[config.mk]
export PLATFORM = ihp-sg13g2
export DESIGN_NAME = imem_loader_flat
export DESIGN_NICKNAME = d
export VERILOG_FILES = /design/src/rtl/imem_loader_if.sv /design/src/rtl/imem_loader.sv /design/src/flat_wrapper.sv
export SDC_FILE = /design/constraint.sdc
export NUM_CORES = 1
export LEC_CHECK = 0
export BUFFER_PORTS_ARGS = -buffer_cell sg13g2_buf_2
export CAP_MARGIN = 20
export CORE_UTILIZATION = 30
export DETAILED_ROUTE_END_ITERATION = 6
export GPL_TIMING_DRIVEN = 0
export PLACE_DENSITY = 0.57
export SYNTH_ARGS = -nofsm -noshare
export SYNTH_HDL_FRONTEND = slang
export SYNTH_SLANG_ARGS = --single-unit
[constraint.sdc]
create_clock -name clk -period 3.1 [get_ports clk]
set_input_delay 0.465 -clock clk [delete_from_list [all_inputs] [get_ports clk]]
set_output_delay 0.465 -clock clk [all_outputs]
set_load 0.05 [all_outputs]
[src/rtl/imem_loader_if.sv]
// Byte-stream and instruction-memory write bus shared by imem_loader and its producer.
// master = stream source / memory side, slave = loader.
interface imem_loader_if #(
  parameter int ADDR_W = 11
);
  logic              byte_valid;
  logic [7:0]        byte_data;
  logic              byte_ready;
  logic              wr_en;
  logic [ADDR_W-1:0] wr_addr;
  logic [31:0]       wr_data;

  modport master (
    output byte_valid, byte_data,
    input  byte_ready, wr_en, wr_addr, wr_data
  );

  modport slave (
    input  byte_valid, byte_data,
    output byte_ready, wr_en, wr_addr, wr_data
  );
endinterface

[src/rtl/imem_loader.sv]
// Length-prefixed byte-stream loader writing 32-bit words into instruction memory.
// Optional trailing 8-bit checksum byte enabled by defining LOADER_CHECKSUM_EN.
module imem_loader #(
  parameter int ADDR_W = 11
) (
  input  logic         clk,
  input  logic         rst,
  input  logic         start,
  imem_loader_if.slave bus,
  output logic         core_hold,
  output logic         busy,
  output logic         done,
  output logic         err
);

  typedef enum logic [2:0] {
    IDLE   = 3'd0,
    LEN_LO = 3'd1,
    LEN_HI = 3'd2,
    DATA   = 3'd3,
`ifdef LOADER_CHECKSUM_EN
    CSUM   = 3'd4,
`endif
    DONE   = 3'd5
  } state_t;

  localparam logic [16:0] MAX_WORDS = 17'd1 << ADDR_W;

  state_t            state;
  state_t            state_nxt;
  logic              accept;
  logic              begin_session;
  logic [7:0]        len_lo;
  logic [16:0]       len_full;
  logic              len_bad;
  logic              fail;
  logic [1:0]        byte_idx;
  logic [23:0]       word_buf;
  logic [ADDR_W-1:0] waddr;
  logic [ADDR_W-1:0] last_addr;
  logic              word_done;
  logic              last_word;

  assign accept        = bus.byte_valid & bus.byte_ready;
  assign begin_session = (state == IDLE) && start;
  assign len_full      = {1'b0, bus.byte_data, len_lo};
  assign len_bad       = (len_full == 17'd0) || (len_full > MAX_WORDS);
  assign word_done     = accept && (state == DATA) && (byte_idx == 2'd3);
  // N is range-checked, so N-1 always fits in the word address
  assign last_word     = word_done && (waddr == last_addr);

`ifdef LOADER_CHECKSUM_EN
  logic [7:0] sum;
  logic       sum_ok;

  function automatic logic [7:0] csum_add(input logic [7:0] acc, input logic [7:0] b);
    return acc + b;
  endfunction

  assign sum_ok = (csum_add(sum, bus.byte_data) == 8'd0);
  assign fail   = accept && (((state == LEN_HI) && len_bad) || ((state == CSUM) && !sum_ok));
`else
  assign fail   = accept && (state == LEN_HI) && len_bad;
`endif

  // State register
  always_ff @(posedge clk or posedge rst) begin
    if (rst) begin
      state <= IDLE;
    end else begin
      state <= state_nxt;
    end
  end

  // Next-state logic
  always_comb begin
    state_nxt = state;
    case (state)
      IDLE: begin
        if (start) state_nxt = LEN_LO;
        else       state_nxt = IDLE;
      end
      LEN_LO: begin
        if (accept) state_nxt = LEN_HI;
        else        state_nxt = LEN_LO;
      end
      LEN_HI: begin
        if (accept && len_bad) state_nxt = IDLE;
        else if (accept)       state_nxt = DATA;
        else                   state_nxt = LEN_HI;
      end
      DATA: begin
`ifdef LOADER_CHECKSUM_EN
        if (last_word) state_nxt = CSUM;
        else           state_nxt = DATA;
`else
        if (last_word) state_nxt = DONE;
        else           state_nxt = DATA;
`endif
      end
`ifdef LOADER_CHECKSUM_EN
      CSUM: begin
        if (accept && sum_ok) state_nxt = DONE;
        else if (accept)      state_nxt = IDLE;
        else                  state_nxt = CSUM;
      end
`endif
      DONE: state_nxt = IDLE;
      default: state_nxt = IDLE;
    endcase
  end

  // Session status outputs, registered from the next state
  always_ff @(posedge clk or posedge rst) begin
    if (rst) begin
      bus.byte_ready <= 1'b0;
      busy           <= 1'b0;
      done           <= 1'b0;
      err            <= 1'b0;
      core_hold      <= 1'b0;
    end else begin
`ifdef LOADER_CHECKSUM_EN
      bus.byte_ready <= (state_nxt == LEN_LO) || (state_nxt == LEN_HI) ||
                        (state_nxt == DATA)   || (state_nxt == CSUM);
`else
      bus.byte_ready <= (state_nxt == LEN_LO) || (state_nxt == LEN_HI) ||
                        (state_nxt == DATA);
`endif
      busy <= (state_nxt != IDLE);
      done <= (state == DONE);
      if (begin_session) begin
        err       <= 1'b0;
        core_hold <= 1'b1;
      end else begin
        // release the core one cycle after the done pulse; failures keep it held
        if (done) core_hold <= 1'b0;
        if (fail) err <= 1'b1;
      end
    end
  end

  // Length capture, word assembly and memory write port
  always_ff @(posedge clk or posedge rst) begin
    if (rst) begin
      len_lo      <= 8'd0;
      last_addr   <= {ADDR_W{1'b0}};
      byte_idx    <= 2'd0;
      word_buf    <= 24'd0;
      waddr       <= {ADDR_W{1'b0}};
      bus.wr_en   <= 1'b0;
      bus.wr_addr <= {ADDR_W{1'b0}};
      bus.wr_data <= 32'd0;
`ifdef LOADER_CHECKSUM_EN
      sum         <= 8'd0;
`endif
    end else begin
      bus.wr_en <= word_done;
      if (begin_session) begin
        waddr    <= {ADDR_W{1'b0}};
        byte_idx <= 2'd0;
`ifdef LOADER_CHECKSUM_EN
        sum      <= 8'd0;
`endif
      end else if (accept) begin
`ifdef LOADER_CHECKSUM_EN
        sum <= csum_add(sum, bus.byte_data);
`endif
        case (state)
          LEN_LO: len_lo <= bus.byte_data;
          LEN_HI: last_addr <= ADDR_W'(len_full - 17'd1);
          DATA: begin
            byte_idx <= byte_idx + 2'd1;
            // little-endian: earlier bytes shift toward bit 0
            word_buf <= {bus.byte_data, word_buf[23:8]};
            if (byte_idx == 2'd3) begin
              bus.wr_addr <= waddr;
              bus.wr_data <= {bus.byte_data, word_buf};
              waddr       <= waddr + {{(ADDR_W-1){1'b0}}, 1'b1};
            end
          end
          default: ;
        endcase
      end
    end
  end

endmodule
[src/flat_wrapper.sv]
// flat-port wrapper written by rule: the top's interface ports become plain ports
module imem_loader_flat 
#(
  parameter int ADDR_W = 11
)
  (clk, rst, start, core_hold, busy, done, err, bus_byte_valid, bus_byte_data, bus_byte_ready, bus_wr_en, bus_wr_addr, bus_wr_data);
  imem_loader_if #(.ADDR_W(ADDR_W)) bus_i ();
  input  logic clk;
  input  logic rst;
  input  logic start;
  output logic core_hold;
  output logic busy;
  output logic done;
  output logic err;
  input wire logic [$bits(bus_i.byte_valid)-1:0] bus_byte_valid;
  input wire logic [$bits(bus_i.byte_data)-1:0] bus_byte_data;
  output wire logic [$bits(bus_i.byte_ready)-1:0] bus_byte_ready;
  output wire logic [$bits(bus_i.wr_en)-1:0] bus_wr_en;
  output wire logic [$bits(bus_i.wr_addr)-1:0] bus_wr_addr;
  output wire logic [$bits(bus_i.wr_data)-1:0] bus_wr_data;
  assign bus_i.byte_valid = bus_byte_valid;
  assign bus_i.byte_data = bus_byte_data;
  assign bus_byte_ready = bus_i.byte_ready;
  assign bus_wr_en = bus_i.wr_en;
  assign bus_wr_addr = bus_i.wr_addr;
  assign bus_wr_data = bus_i.wr_data;
  imem_loader #(.ADDR_W(ADDR_W)) u_core (.clk(clk), .rst(rst), .start(start), .bus(bus_i), .core_hold(core_hold), .busy(busy), .done(done), .err(err));
endmodule
==> results of run 1 <==
power breakdown:
group | internal (mW) | total (mW) | switching [mW]
clock network | 0.776 | 1.17 | 0.390
logic | 0.471 | 1.07 | 0.603
registers | 2.58 | 2.80 | 0.220
path summary, 6_finish.rpt:
kind / depth (start not counted) / end / startpoint / slack [ns]
max reg2reg: 7 / u_core.bus.wr_addr[1] / u_core.state[0] / 1.27
min in group asynchronous: 3 / u_core.bus.wr_data[4] / rst / 0.55
max in group asynchronous: 5 / u_core.byte_idx[0] / rst / 1.90
min: 1 / u_core.core_hold / u_core.done / 0.27
min reg2reg: 1 / u_core.core_hold / u_core.done / 0.27
max: 7 / u_core.bus.wr_addr[1] / u_core.state[0] / 1.27
cells by family after synthesis:
logic type,after synthesis,synth area share [%]
muxes,75,16.6
DFF,108,64.7
and+or+nand+nor,72,8.15
xor gates and xnor gates,33,5.86
buffers and inverters,22,2.02
AOI/OAI and AO/OA,23,2.60
through the flow:
| stage | hold WS (ns) | setup TNS [ns] | instances | total power, mW | setup WS [ns] |
|---|---|---|---|---|---|
| 3_5_place_dp | 0.261 | 0 | 421 | 3.92 | 0.920 |
| 5_1_grt | 0.276 | 0 | 442 | 5.25 | 1.10 |
| 3_3_place_gp | 0.259 | -17.78 | 393 | 3.89 | -0.190 |
| 6_report | 0.268 | 0 | 442 | 5.04 | 1.27 |
| 2_1_floorplan | 0.289 | 0 | 333 | 3.58 | 0.572 |
| 4_1_cts | 0.272 | 0 | 442 | 5.09 | 1.21 |
routing by layer:
| layer | wire (um) | up-vias |
|---|---|---|
| Metal5 | 0 | - |
| Metal2 | 7490 | 1233 |
| Metal1 | - | 1457 |
| Metal4 | 97 | 0 |
| Metal3 | 6410 | 24 |
cells in the final DEF (no fill, tap or decap), drive strengths merged:
cell,n
a21o,1
a21oi,15
and4,2
buf,117
dfrbpq,108
inv,14
mux2,75
nand2,9
nand2b,1
nand3,3
nand3b,1
nand4,1
nor2,32
nor2b,3
nor3,10
nor4,8
o21ai,7
or2,1
or4,1
xnor2,15
xor2,18
sequential cells by signal, summed over array words and instances, names as in the netlist:
name,cells
u_core.len_lo,8
u_core.busy,1
u_core.waddr,11
u_core.word_buf,24
u_core.bus.wr_en,1
u_core.state,3
u_core.last_addr,11
u_core.core_hold,1
u_core.bus.byte_ready,1
u_core.err,1
u_core.byte_idx,2
u_core.done,1
u_core.bus.wr_data,32
u_core.bus.wr_addr,11
cell type report:
class,count,area [sq um],share of cell area (%)
inverter,10,54.4,0.562
buffer,12,111,1.14
clock buffer,17,749,7.73
timing repair buffer,88,748,7.71
sequential,108,5290,54.6
multi-input combinational,203,2720,28.0
clock inverter,4,21.8,0.225
==> flow_summary.html, run 1 <==
<table>
<tr><th>Metric</th><th>Value</th></tr>
<tr><th colspan="2">Synth</th></tr>
<tr><td>Number of flip-flops and latches in the synthesized netlist</td><td>108</td></tr>
<tr><td>Most used flip-flop cell after synthesis</td><td>sg13g2_dfrbpq_1</td></tr>
<tr><td>Cell with the most instances after synthesis</td><td>sg13g2_dfrbpq_1</td></tr>
<tr><td>Synthesized netlist net count</td><td>between 300 and 400</td></tr>
<tr><td>Post-synthesis cell type count</td><td>25</td></tr>
<tr><td>Post-synthesis instance area</td><td>~8200 sq um</td></tr>
<tr><td>Number of instances in the synthesized netlist</td><td>333</td></tr>
<tr><td>Sequential element share of the synthesized area</td><td>between 60% and 70%</td></tr>
<tr><td>Top cells by count, synth</td><td>sg13g2_dfrbpq_1, sg13g2_mux2_1, sg13g2_nor2_1</td></tr>
<tr><td>Number of warning messages in the yosys log</td><td>1</td></tr>
<tr><td>Synth top area share</td><td>64.7%</td></tr>
<tr><td>Top area cells in the synthesized netlist</td><td>sg13g2_dfrbpq_1, sg13g2_mux2_1, sg13g2_xor2_1</td></tr>
<tr><td>Mean Syn Cell Area</td><td>24.5 sq um</td></tr>
<tr><td>Cell type with the highest aggregate area in the netlist</td><td>sg13g2_dfrbpq_1</td></tr>
<tr><th colspan="2">Detailed routing</th></tr>
<tr><td>Remaining routing DRC violations</td><td>0</td></tr>
<tr><td>Antenna-violating nets left</td><td>0</td></tr>
<tr><td>Via/cell ratio</td><td>between 6 and 7</td></tr>
<tr><td>Total detailed-routing wirelength</td><td>14.0 mm</td></tr>
<tr><td>Number of DRC markers in iteration 0</td><td>75</td></tr>
<tr><td>WL per Instance</td><td>31.7 um</td></tr>
<tr><td>Number of iterations in the first detailed-routing pass</td><td>4</td></tr>
<tr><td>Total vias in the final route</td><td>2,714</td></tr>
<tr><th colspan="2">Finish</th></tr>
<tr><td>Final-layout fill cell count</td><td>approximately 1,600</td></tr>
<tr><td>Layout-stage area growth over the synthesis result</td><td>18.6%</td></tr>
<tr><td>Layout Nets</td><td>~450</td></tr>
<tr><td>Number of diodes</td><td>0</td></tr>
<tr><td>Cell area after layout</td><td>9690 sq um</td></tr>
<tr><td>Post-route core utilization</td><td>between 30% and 40%</td></tr>
<tr><td>Share of layout cells above drive strength 1</td><td>19.7%</td></tr>
<tr><th colspan="2">Clocking</th></tr>
<tr><td>CTS H-tree lvls</td><td>4</td></tr>
<tr><td>Buffers inserted during post-CTS setup optimization</td><td>0</td></tr>
<tr><td>CTS tree</td><td>done</td></tr>
<tr><td>CTS root buffer</td><td>sg13g2_buf_8</td></tr>
<tr><td>Clock sink count</td><td>108</td></tr>
<tr><td>Latest clock arrival within the worst-skew pair</td><td>0.30 ns</td></tr>
<tr><td>Maximum number of buffers from clock root to sink</td><td>2</td></tr>
<tr><td>Clock-pin slew on the worst setup and hold paths</td><td>0.03 ns</td></tr>
<tr><td>CTS hold repair buffers</td><td>0</td></tr>
<tr><td>PostCTS Resize Cnt</td><td>0</td></tr>
<tr><td>TritonCTS Buffers</td><td>17</td></tr>
<tr><th colspan="2">Critical path</th></tr>
<tr><td>Ordered list of cells on the worst path</td><td>nand3_1 &gt; nor3_1 &gt; buf_1 &gt; buf_1 &gt; buf_2 &gt; buf_1 &gt; mux2_1</td></tr>
<tr><td>Max Fanout on Critical Path</td><td>8</td></tr>
<tr><td>Required time of the critical path</td><td>3.28 ns</td></tr>
<tr><td>Buf/Inv on CP</td><td>4</td></tr>
<tr><td>Worst stage delay on the critical path</td><td>0.27 ns</td></tr>
<tr><td>Path type of the worst setup path</td><td>flip-flop to flip-flop</td></tr>
<tr><td>Arrival time of data at the critical path endpoint</td><td>2.01 ns</td></tr>
<tr><td>Critical Path Most Common Cell</td><td>sg13g2_buf_1</td></tr>
<tr><td>Dominant delay contributor by cell family on the critical path</td><td>buffers and inverters</td></tr>
<tr><td>CP startpoint kind</td><td>flip-flop</td></tr>
<tr><td>Endpoint kind of the worst setup timing path</td><td>flip-flop</td></tr>
<tr><td>Library cell contributing the largest single delay on the critical path</td><td>sg13g2_nand3_1</td></tr>
<tr><th colspan="2">STA</th></tr>
<tr><td>Endpoints failing setup</td><td>0</td></tr>
<tr><td>Max Clock Freq</td><td>546 MHz</td></tr>
<tr><td>Final Hold Fails</td><td>0</td></tr>
<tr><td>Clock tree skew after final layout</td><td>0.00527 ns</td></tr>
<tr><td>Portion of the clock cycle consumed by the worst path in the final layout</td><td>59.1%</td></tr>
<tr><td>Period minus WS final</td><td>1.83 ns</td></tr>
<tr><td>Worst slew slack as a fraction of its limit</td><td>76.6%</td></tr>
<tr><td>Number of max-fanout violations in the final report</td><td>1</td></tr>
<tr><td>Transition at the pin with the smallest max-transition slack</td><td>0.586 ns</td></tr>
<tr><td>Setup repair after global routing missed its margin</td><td>false</td></tr>
<tr><td>Number of pins with negative max-slew slack in the final report</td><td>0</td></tr>
<tr><th colspan="2">Pwr</th></tr>
<tr><td>Leak Pwr</td><td>between 1000 and 1500 nW</td></tr>
<tr><td>Ratio of total power to cell area</td><td>520 nW/um^2</td></tr>
<tr><td>Worst supply voltage drop on vdd</td><td>5.21 mV</td></tr>
<tr><th colspan="2">Global routing</th></tr>
<tr><td>Wire length of the first global-routing pass</td><td>21.4 mm</td></tr>
<tr><td>Total GRT Usage</td><td>approximately 4.8%</td></tr>
<tr><td>Residual overflow from global routing</td><td>0</td></tr>
<tr><td>Most utilized layer in the global route result</td><td>Metal2</td></tr>
<tr><td>Via count of the first global-routing pass</td><td>3,022</td></tr>
<tr><td>Initial antenna violation count</td><td>0</td></tr>
<tr><td>Maximum number of pins on one net before global-route repair</td><td>17</td></tr>
<tr><td>Metal4 demand-to-capacity share in global routing</td><td>0%</td></tr>
<tr><td>Metal2 Use GR</td><td>11.8%</td></tr>
<tr><td>GRT Metal3 Usage</td><td>~7.9%</td></tr>
<tr><th colspan="2">Placement</th></tr>
<tr><td>Count of input and output buffers</td><td>60</td></tr>
<tr><td>Cell area reported after detailed placement</td><td>between 8000 and 9000 sq um</td></tr>
<tr><td>Gp weighted congestion</td><td>0.466</td></tr>
<tr><td>Final HPWL from detailed placement</td><td>10.8 mm</td></tr>
<tr><th colspan="2">Status</th></tr>
<tr><td>Failing checks</td><td>max-fanout violations</td></tr>
<tr><td>Run status</td><td>finished with violations</td></tr>
<tr><th colspan="2">Floorplanning</th></tr>
<tr><td>Number of top-level pins</td><td>approximately 60</td></tr>
<tr><td>CORE AREA</td><td>approximately 27,000 sq um</td></tr>
<tr><td>Total number of tap cells</td><td>0</td></tr>
<tr><td>Row Count</td><td>43</td></tr>
<tr><td>Area of the die</td><td>40,000 sq um</td></tr>
<tr><td>Horiz. Die Dim</td><td>between 200 and 250 um</td></tr>
<tr><td>Height of the die</td><td>roughly 200 um</td></tr>
<tr><td>Initial core utilization</td><td>a little under a third</td></tr>
<tr><th colspan="2">Job</th></tr>
<tr><td>Number of violations of the max-capacitance limit</td><td>0</td></tr>
<tr><th colspan="2">Min path</th></tr>
<tr><td>Hold/Removal Path Class</td><td>flip-flop to flip-flop</td></tr>
</table>
Power figures use the tool's default switching activity.
==> run 2: changes to the inputs <==
--- a/config.mk
+++ b/config.mk
@@ -10,7 +10,7 @@
 export CORE_UTILIZATION = 30
 export DETAILED_ROUTE_END_ITERATION = 6
 export GPL_TIMING_DRIVEN = 0
-export PLACE_DENSITY = 0.57
+export PLACE_DENSITY = 0.59
 export SYNTH_ARGS = -nofsm -noshare
 export SYNTH_HDL_FRONTEND = slang
 export SYNTH_SLANG_ARGS = --single-unit
==> constraint.sdc (replaced) <==
create_clock -name clk -period 1.5 [get_ports clk]
set_input_delay 0.225 -clock clk [delete_from_list [all_inputs] [get_ports clk]]
set_output_delay 0.225 -clock clk [all_outputs]
set_load 0.05 [all_outputs]
==> flow_summary.html, run 2 (synthesis results as in run 1) <==
<table>
<tr><th>Metric</th><th>Value</th></tr>
<tr><th colspan="2">Placement</th></tr>
<tr><td>Dpl cells</td><td>422</td></tr>
<tr><td>Count of input and output buffers</td><td>60</td></tr>
<tr><td>Final HPWL from detailed placement</td><td>around 11 mm</td></tr>
<tr><td>Gp weighted congestion</td><td>roughly 0.47</td></tr>
<tr><th colspan="2">Critical path</th></tr>
<tr><td>Worst stage delay on the critical path</td><td>0.22 ns</td></tr>
<tr><td>Start of the worst register-to-register path</td><td>u_core.state[2]</td></tr>
<tr><td>Ordered list of cells on the worst path</td><td>nand2b_1 &gt; buf_1 &gt; buf_1 &gt; nor4_2 &gt; and4_1 &gt; nand3_1 &gt; xor2_1 &gt; nor2_1</td></tr>
<tr><td>Max Fanout on Critical Path</td><td>6</td></tr>
<tr><td>Path type of the worst setup path</td><td>flip-flop to flip-flop</td></tr>
<tr><td>Critical Path Most Common Cell</td><td>sg13g2_buf_1</td></tr>
<tr><td>Library cell contributing the largest single delay on the critical path</td><td>sg13g2_dfrbpq_1</td></tr>
<tr><td>Endpoint kind of the worst setup timing path</td><td>flip-flop</td></tr>
<tr><td>Capturing point of the worst reg2reg path</td><td>u_core.waddr[7]</td></tr>
<tr><td>Setup slack of the most critical reg-to-reg path</td><td>0.12 ns</td></tr>
<tr><td>Path depth of the worst reg2reg path</td><td>8</td></tr>
<tr><td>Required time of the critical path</td><td>between 1.5 and 2 ns</td></tr>
<tr><td>CP startpoint kind</td><td>flip-flop</td></tr>
<tr><td>Arrival time of data at the critical path endpoint</td><td>1.54 ns</td></tr>
<tr><th colspan="2">Status</th></tr>
<tr><td>Failing checks</td><td>max-fanout violations</td></tr>
<tr><td>Run status</td><td>finished with violations</td></tr>
<tr><th colspan="2">Detailed routing</th></tr>
<tr><td>Antenna-violating nets left</td><td>0</td></tr>
<tr><td>Via/cell ratio</td><td>5.99</td></tr>
<tr><td>Number of iterations in the first detailed-routing pass</td><td>4</td></tr>
<tr><td>Remaining routing DRC violations</td><td>0</td></tr>
<tr><td>WL per Instance</td><td>31.0 um</td></tr>
<tr><td>Number of DRC markers in iteration 0</td><td>between 100 and 150</td></tr>
<tr><td>Total detailed-routing wirelength</td><td>14.1 mm</td></tr>
<tr><td>Total vias in the final route</td><td>between 2,000 and 3,000</td></tr>
<tr><th colspan="2">Global routing</th></tr>
<tr><td>Initial antenna violation count</td><td>0</td></tr>
<tr><td>Via count of the first global-routing pass</td><td>between 3,000 and 4,000</td></tr>
<tr><td>Maximum number of pins on one net before global-route repair</td><td>17</td></tr>
<tr><td>Total GRT Usage</td><td>4.90%</td></tr>
<tr><td>Residual overflow from global routing</td><td>0</td></tr>
<tr><td>Wire length of the first global-routing pass</td><td>between 20 and 25 mm</td></tr>
<tr><th colspan="2">STA</th></tr>
<tr><td>Worst slew slack as a fraction of its limit</td><td>between 70% and 80%</td></tr>
<tr><td>Portion of the clock cycle consumed by the worst path in the final layout</td><td>91.8%</td></tr>
<tr><td>Number of max-fanout violations in the final report</td><td>1</td></tr>
<tr><td>Max Clock Freq</td><td>727 MHz</td></tr>
<tr><td>Endpoints failing setup</td><td>0</td></tr>
<tr><td>Transition at the pin with the smallest max-transition slack</td><td>around 0.57 ns</td></tr>
<tr><td>Clock tree skew after final layout</td><td>0.00307 ns</td></tr>
<tr><td>Number of pins with negative max-slew slack in the final report</td><td>0</td></tr>
<tr><td>Period minus WS final</td><td>1.38 ns</td></tr>
<tr><td>Setup repair after global routing missed its margin</td><td>true</td></tr>
<tr><td>Final Hold Fails</td><td>0</td></tr>
<tr><td>Worst hold slack after final layout</td><td>approximately 0.16 ns</td></tr>
<tr><th colspan="2">Clocking</th></tr>
<tr><td>TritonCTS Buffers</td><td>17</td></tr>
<tr><td>Latest clock arrival within the worst-skew pair</td><td>between 0.2 and 0.3 ns</td></tr>
<tr><td>CTS tree</td><td>done</td></tr>
<tr><td>Clock sink count</td><td>108</td></tr>
<tr><td>CTS H-tree lvls</td><td>4</td></tr>
<tr><td>Maximum number of buffers from clock root to sink</td><td>2</td></tr>
<tr><td>CTS root buffer</td><td>sg13g2_buf_8</td></tr>
<tr><td>Clock-pin slew on the worst setup and hold paths</td><td>0.03 ns</td></tr>
<tr><th colspan="2">Floorplanning</th></tr>
<tr><td>Area of the die</td><td>40,000 sq um</td></tr>
<tr><td>Number of top-level pins</td><td>61</td></tr>
<tr><td>Row Count</td><td>43</td></tr>
<tr><td>Initial core utilization</td><td>approximately 31%</td></tr>
<tr><td>Total number of tap cells</td><td>0</td></tr>
<tr><td>CORE AREA</td><td>roughly 27,000 sq um</td></tr>
<tr><td>Height of the die</td><td>200 um</td></tr>
<tr><td>Horiz. Die Dim</td><td>between 200 and 250 um</td></tr>
<tr><th colspan="2">Finish</th></tr>
<tr><td>Leading cell types in the layout, fill and taps excluded</td><td>sg13g2_dfrbpq_1, sg13g2_mux2_1, sg13g2_buf_2</td></tr>
<tr><td>Number of flip-flops under the largest register name</td><td>32</td></tr>
<tr><td>Final std cells w/o fill</td><td>~460</td></tr>
<tr><td>Layout-stage area growth over the synthesis result</td><td>20.4%</td></tr>
<tr><td>Largest Register</td><td>u_core.bus.wr_data</td></tr>
<tr><td>Share of layout cells above drive strength 1</td><td>between 20% and 30%</td></tr>
<tr><td>Number of diodes</td><td>0</td></tr>
<tr><td>Regs by FF count</td><td>u_core.bus.wr_data (32), u_core.word_buf (24)</td></tr>
<tr><td>Layout Nets</td><td>465</td></tr>
<tr><td>Most common library cell in the layout ignoring fill and taps</td><td>sg13g2_dfrbpq_1</td></tr>
<tr><th colspan="2">Min path</th></tr>
<tr><td>Cell count of the worst hold path</td><td>2</td></tr>
<tr><td>Hold/Removal Path Class</td><td>input port to flip-flop</td></tr>
<tr><td>Hold path startpoint</td><td>bus_byte_data[5]</td></tr>
<tr><td>Destination of the worst hold path</td><td>u_core.word_buf[21]</td></tr>
<tr><th colspan="2">Pwr</th></tr>
<tr><td>Leak Pwr</td><td>1120 nW</td></tr>
<tr><td>Internal power contribution</td><td>approximately 7.9 mW</td></tr>
<tr><td>Combinational share of power</td><td>21.7%</td></tr>
<tr><td>Switching share of power</td><td>~24%</td></tr>
<tr><td>Reported net switching power</td><td>around 2.5 mW</td></tr>
<tr><td>Ratio of total power to cell area</td><td>about 1100 nW/um^2</td></tr>
<tr><td>Worst supply voltage drop on vdd</td><td>10.7 mV</td></tr>
<tr><td>Part of the power in registers</td><td>between 50% and 60%</td></tr>
<tr><td>Clock network fraction of total power</td><td>23.0%</td></tr>
<tr><th colspan="2">Job</th></tr>
<tr><td>Number of violations of the max-capacitance limit</td><td>0</td></tr>
</table>
==> run 2: power groups by stage <==
stage	Sequential, mW	Combinational (mW)	Clock [mW]
after floorplan	6.35	1.04	0
after global placement	5.83	2.19	0
after detailed placement	5.83	2.25	0
after CTS	5.80	2.29	2.46
after global routing	5.90	2.44	2.56
final	5.79	2.27	2.40
==> run 2: worst max-delay path by stage <==
stage,startpoint,endpoint,slack (ns)
final,u_core.state[2],u_core.waddr[7],0.12
after global routing,u_core.state[0],u_core.bus.wr_data[18],-0.006
after CTS,u_core.bus.byte_ready,u_core.word_buf[23],0.004
after detailed placement,bus_byte_valid,u_core.bus.wr_addr[1],-0.43
after global placement,rst,u_core.err,-0.29
after floorplan,u_core.bus.byte_ready,u_core.waddr[9],0.04
==> run 2: metal layers <==
layer   wire length (um)  vias to the layer above  GRT usage, %  share of wire [%]
Metal4               151                        0        0.0332                1.1
Metal5                 0                        -             0                  0
Metal2              7320                     1225          11.6                 52
Metal1                 -                     1481             -                  -
Metal3              6620                       21          8.30                 47
==> run 2: layout make-up <==
type	instances	area, sq um
fill	1647	16900
multi-input combinational	203	2740
inverter	10	56.2
buffer	12	114
timing repair buffer	101	869
sequential	108	5290
clock inverter	4	21.8
clock buffer	17	749
==> run 2: worst max-delay path: cells and delay by family (launching register included) <==
| kind | cells | cell delay, ns |
|---|---|---|
| flip-flops | 1 | 0.22 |
| buffers and inverters | 2 | 0.19 |
| XOR/XNOR | 1 | 0.12 |
| AND/OR/NAND/NOR | 5 | 0.73 |
==> run 2: stage by stage <==
stage	setup TNS [ns]	power, mW	setup WS [ns]	utilization (%)	cell area, sq um
global placement	-32.59	8.02	-0.291	32.6	8720
floorplan	0	7.39	0.0427	-	8180
global route	-0.00629	10.9	-0.00629	36.8	9840
finish	0	10.5	0.124	36.8	9840
CTS	0	10.6	0.00377	36.5	9780
detailed placement	-10.08	8.09	-0.434	33.4	8930
==> run 2: timing repair <==
action	4_1_cts	5_1_grt
endpoints found under the setup margin	49	46
endpoints found under the hold margin	0	0
gates resized for setup	6	6
setup buffers	8	4
hold buffers	0	0
pin swaps	3	3
==> run 3: changes to the inputs <==
--- a/config.mk
+++ b/config.mk
@@ -5,6 +5,7 @@
 export SDC_FILE = /design/constraint.sdc
 export NUM_CORES = 1
 export LEC_CHECK = 0
+export ABC_AREA = 1
 export BUFFER_PORTS_ARGS = -buffer_cell sg13g2_buf_2
 export CAP_MARGIN = 20
 export CORE_UTILIZATION = 30
==> flow_summary.html, run 3 <==
<table>
<tr><th>Metric</th><th>Value</th></tr>
<tr><th colspan="2">Detailed routing</th></tr>
<tr><td>Remaining routing DRC violations</td><td>0</td></tr>
<tr><td>Number of iterations in the first detailed-routing pass</td><td>4</td></tr>
<tr><td>Antenna-violating nets left</td><td>0</td></tr>
<tr><td>Total detailed-routing wirelength</td><td>roughly 17 mm</td></tr>
<tr><td>Metal2 wire length</td><td>8.81 mm</td></tr>
<tr><td>Metal3 wire length</td><td>7.23 mm</td></tr>
<tr><td>Number of DRC markers in iteration 0</td><td>between 100 and 150</td></tr>
<tr><td>Via/cell ratio</td><td>a little under 6</td></tr>
<tr><td>Total vias in the final route</td><td>3,618</td></tr>
<tr><td>WL per Instance</td><td>26.3 um</td></tr>
<tr><td>Total length of routed Metal4 wires</td><td>around 510 um</td></tr>
<tr><th colspan="2">Synth</th></tr>
<tr><td>Post-synthesis cell type count</td><td>22</td></tr>
<tr><td>Cell type with the highest aggregate area in the netlist</td><td>sg13g2_dfrbpq_1</td></tr>
<tr><td>Synthesized netlist net count</td><td>roughly 480</td></tr>
<tr><td>Top cells by count, synth</td><td>sg13g2_dfrbpq_1, sg13g2_inv_1, sg13g2_nor2_1</td></tr>
<tr><td>Number of flip-flops and latches in the synthesized netlist</td><td>108</td></tr>
<tr><td>Number of warning messages in the yosys log</td><td>1</td></tr>
<tr><td>Cell with the most instances after synthesis</td><td>sg13g2_dfrbpq_1</td></tr>
<tr><td>Sequential element share of the synthesized area</td><td>64.4%</td></tr>
<tr><td>Number of instances in the synthesized netlist</td><td>469</td></tr>
<tr><td>Synth top area share</td><td>64.4%</td></tr>
<tr><td>Top area cells in the synthesized netlist</td><td>sg13g2_dfrbpq_1, sg13g2_nor2_1, sg13g2_a21oi_1</td></tr>
<tr><td>Mean Syn Cell Area</td><td>17.5 sq um</td></tr>
<tr><td>Post-synthesis instance area</td><td>8210 sq um</td></tr>
<tr><td>Most used flip-flop cell after synthesis</td><td>sg13g2_dfrbpq_1</td></tr>
<tr><th colspan="2">STA</th></tr>
<tr><td>Period minus WS final</td><td>between 1 and 1.5 ns</td></tr>
<tr><td>Number of max-fanout violations in the final report</td><td>1</td></tr>
<tr><td>Portion of the clock cycle consumed by the worst path in the final layout</td><td>95.8%</td></tr>
<tr><td>Max Clock Freq</td><td>696 MHz</td></tr>
<tr><td>Endpoints failing setup</td><td>0</td></tr>
<tr><td>Transition at the pin with the smallest max-transition slack</td><td>0.296 ns</td></tr>
<tr><td>Number of pins with negative max-slew slack in the final report</td><td>0</td></tr>
<tr><td>Final Hold Fails</td><td>0</td></tr>
<tr><td>Clock tree skew after final layout</td><td>0.00728 ns</td></tr>
<tr><td>Setup repair after global routing missed its margin</td><td>true</td></tr>
<tr><td>Worst slew slack as a fraction of its limit</td><td>88.2%</td></tr>
<tr><td>Setup TNS after final layout</td><td>0 ns</td></tr>
<tr><th colspan="2">Pwr</th></tr>
<tr><td>Clock network fraction of total power</td><td>between 20% and 30%</td></tr>
<tr><td>Combinational share of power</td><td>between 20% and 30%</td></tr>
<tr><td>Reported net switching power</td><td>2.48 mW</td></tr>
<tr><td>Switching share of power</td><td>about a quarter</td></tr>
<tr><td>Worst supply voltage drop on vdd</td><td>8.71 mV</td></tr>
<tr><td>Internal power contribution</td><td>between 6 and 7 mW</td></tr>
<tr><td>Part of the power in registers</td><td>53.0%</td></tr>
<tr><td>Leak Pwr</td><td>around 1100 nW</td></tr>
<tr><td>Ratio of total power to cell area</td><td>915 nW/um^2</td></tr>
<tr><th colspan="2">Global routing</th></tr>
<tr><td>Initial antenna violation count</td><td>0</td></tr>
<tr><td>Wire length of the first global-routing pass</td><td>around 25 mm</td></tr>
<tr><td>Residual overflow from global routing</td><td>0</td></tr>
<tr><td>Maximum number of pins on one net before global-route repair</td><td>17</td></tr>
<tr><td>Total GRT Usage</td><td>roughly 5.6%</td></tr>
<tr><td>Via count of the first global-routing pass</td><td>3,777</td></tr>
<tr><th colspan="2">Placement</th></tr>
<tr><td>Final HPWL from detailed placement</td><td>12.7 mm</td></tr>
<tr><td>Gp weighted congestion</td><td>0.468</td></tr>
<tr><td>Count of input and output buffers</td><td>60</td></tr>
<tr><td>Cell area reported after detailed placement</td><td>roughly 9000 sq um</td></tr>
<tr><th colspan="2">Critical path</th></tr>
<tr><td>Arrival time of data at the critical path endpoint</td><td>about 1.6 ns</td></tr>
<tr><td>Path type of the worst setup path</td><td>flip-flop to flip-flop</td></tr>
<tr><td>Max Fanout on Critical Path</td><td>3</td></tr>
<tr><td>CP startpoint kind</td><td>flip-flop</td></tr>
<tr><td>Required time of the critical path</td><td>1.66 ns</td></tr>
<tr><td>Endpoint kind of the worst setup timing path</td><td>flip-flop</td></tr>
<tr><th colspan="2">Finish</th></tr>
<tr><td>Layout-stage area growth over the synthesis result</td><td>24.8%</td></tr>
<tr><td>Leading cell types in the layout, fill and taps excluded</td><td>sg13g2_dfrbpq_1, sg13g2_buf_1, sg13g2_inv_1</td></tr>
<tr><td>Number of diodes</td><td>0</td></tr>
<tr><td>Largest Register</td><td>u_core.bus.wr_data</td></tr>
<tr><td>Number of flip-flops under the largest register name</td><td>32</td></tr>
<tr><td>Share of layout cells above drive strength 1</td><td>a little under a fifth</td></tr>
<tr><td>Post-route core utilization</td><td>between 30% and 40%</td></tr>
<tr><td>Layout Nets</td><td>638</td></tr>
<tr><td>Most common library cell in the layout ignoring fill and taps</td><td>sg13g2_dfrbpq_1</td></tr>
<tr><td>Final-layout fill cell count</td><td>1,692</td></tr>
<tr><td>Regs by FF count</td><td>u_core.bus.wr_data (32), u_core.word_buf (24)</td></tr>
<tr><td>Cell area after layout</td><td>10,200 sq um</td></tr>
<tr><th colspan="2">Min path</th></tr>
<tr><td>Hold/Removal Path Class</td><td>input port to flip-flop</td></tr>
<tr><th colspan="2">Clocking</th></tr>
<tr><td>Clock sink count</td><td>between 100 and 150</td></tr>
<tr><td>CTS tree</td><td>done</td></tr>
<tr><td>Clock-pin slew on the worst setup and hold paths</td><td>0.03 ns</td></tr>
<tr><td>Latest clock arrival within the worst-skew pair</td><td>0.30 ns</td></tr>
<tr><td>CTS hold repair buffers</td><td>0</td></tr>
<tr><td>CTS root buffer</td><td>sg13g2_buf_8</td></tr>
<tr><td>Maximum number of buffers from clock root to sink</td><td>2</td></tr>
<tr><td>TritonCTS Buffers</td><td>17</td></tr>
<tr><td>CTS H-tree lvls</td><td>4</td></tr>
<tr><th colspan="2">Status</th></tr>
<tr><td>Run status</td><td>finished with violations</td></tr>
<tr><td>Failing checks</td><td>max-fanout violations</td></tr>
<tr><th colspan="2">Floorplanning</th></tr>
<tr><td>Height of the die</td><td>200 um</td></tr>
<tr><td>Total number of tap cells</td><td>0</td></tr>
<tr><td>Row Count</td><td>43</td></tr>
<tr><td>CORE AREA</td><td>26,800 sq um</td></tr>
<tr><td>Number of top-level pins</td><td>61</td></tr>
<tr><td>Horiz. Die Dim</td><td>200 um</td></tr>
<tr><td>Area of the die</td><td>roughly 40,000 sq um</td></tr>
<tr><td>Initial core utilization</td><td>30.6%</td></tr>
<tr><th colspan="2">Job</th></tr>
<tr><td>Number of violations of the max-capacitance limit</td><td>0</td></tr>
</table>
run 3: changes by cell type after synthesis, moves of 5 or more:
| cell | change |
|---|---|
| sg13g2_a21oi_1 | +36 |
| sg13g2_a22oi_1 | +5 |
| sg13g2_buf_1 | +10 |
| sg13g2_inv_1 | +60 |
| sg13g2_mux2_1 | -73 |
| sg13g2_nand2_1 | +39 |
| sg13g2_nand3_1 | +5 |
| sg13g2_nor2_1 | +32 |
| sg13g2_nor3_1 | +8 |
| sg13g2_o21ai_1 | +37 |
| sg13g2_xnor2_1 | -7 |
| sg13g2_xor2_1 | -18 |
run 3: per-layer routing:
metal	track usage (%)	share of wire [%]
Metal2	14.3	53
Metal3	8.81	44
Metal4	0.0333	3.1
Metal5	0	0
run 3: what timing repair did:
action,CTS,global route
setup buffers,10,33
pin swaps,7,14
endpoints found under the hold margin,0,0
endpoints found under the setup margin,53,58
resized for setup,16,21
run 3: power groups by stage:
stage | registers, mW | clock network (mW) | logic, mW
finish | 4.97 | 2.40 | 2.01
global route | 5.02 | 2.53 | 2.19
CTS | 4.98 | 2.44 | 2.04
detailed placement | 5.01 | 0 | 2.00
global placement | 5.00 | 0 | 1.95
floorplan | 5.81 | 0 | 0.483
run 3: final cells by class:
cell class	count	area [sq um]	area share (%)
clock buffer	17	749	7.31
buffer	18	158	1.54
inverter	70	385	3.75
clock inverter	4	21.8	0.212
timing repair buffer	138	1170	11.4
sequential	108	5290	51.7
multi-input combinational	273	2470	24.1
run 3: path summary, 6_finish.rpt:
path / start / to / slack, ns / cells past startpoint
max in group asynchronous: rst / u_core.bus.wr_data[13] / 0.63 / 5
hold reg to reg: u_core.done / u_core.core_hold / 0.27 / 1
min in group asynchronous: rst / u_core.err / 0.48 / 4
setup reg to reg: u_core.len_lo[1] / u_core.last_addr[1] / 0.06 / 17
setup / recovery: u_core.len_lo[1] / u_core.last_addr[1] / 0.06 / 17
hold / removal: bus_byte_data[4] / u_core.word_buf[20] / 0.11 / 3
run 3: per-stage QoR:
| step | hold slack, ns | total power [mW] | cells | setup WS [ns] |
|---|---|---|---|---|
| 4_1_cts | 0.0983 | 9.46 | 596 | 0.0119 |
| 3_3_place_gp | 0.259 | 6.95 | 529 | -0.321 |
| 2_1_floorplan | 0.249 | 6.30 | 469 | 0.122 |
| 3_5_place_dp | 0.260 | 7.01 | 565 | -0.400 |
| 6_report | 0.115 | 9.38 | 628 | 0.0629 |
| 5_1_grt | 0.100 | 9.74 | 628 | -0.0857 |
run 3: cells by family (layout without fill, tap and decap cells):
group / count (synthesis) / in the layout / share of synthesized area (%)
compound gates: 103 / 103 / 11.6
mux: 2 / 2 / 0.442
xor+xnor: 8 / 8 / 1.41
simple gates: 160 / 160 / 15.9
flops: 108 / 108 / 64.4
buf+inv: 88 / 247 / 6.25
run 3: worst max-delay path: stages (launching register included):
cell and delay (ns):
sg13g2_dfrbpq_2 0.19, sg13g2_nor2_2 0.07, sg13g2_buf_1 0.08, sg13g2_buf_1 0.06, sg13g2_buf_1 0.06, sg13g2_buf_1 0.06
sg13g2_buf_1 0.06, sg13g2_buf_1 0.06, sg13g2_buf_1 0.06, sg13g2_buf_1 0.07, sg13g2_buf_1 0.07, sg13g2_buf_1 0.07
sg13g2_buf_1 0.06, sg13g2_buf_1 0.06, sg13g2_buf_1 0.07, sg13g2_buf_1 0.07, sg13g2_o21ai_1 0.08, sg13g2_o21ai_1 0.05
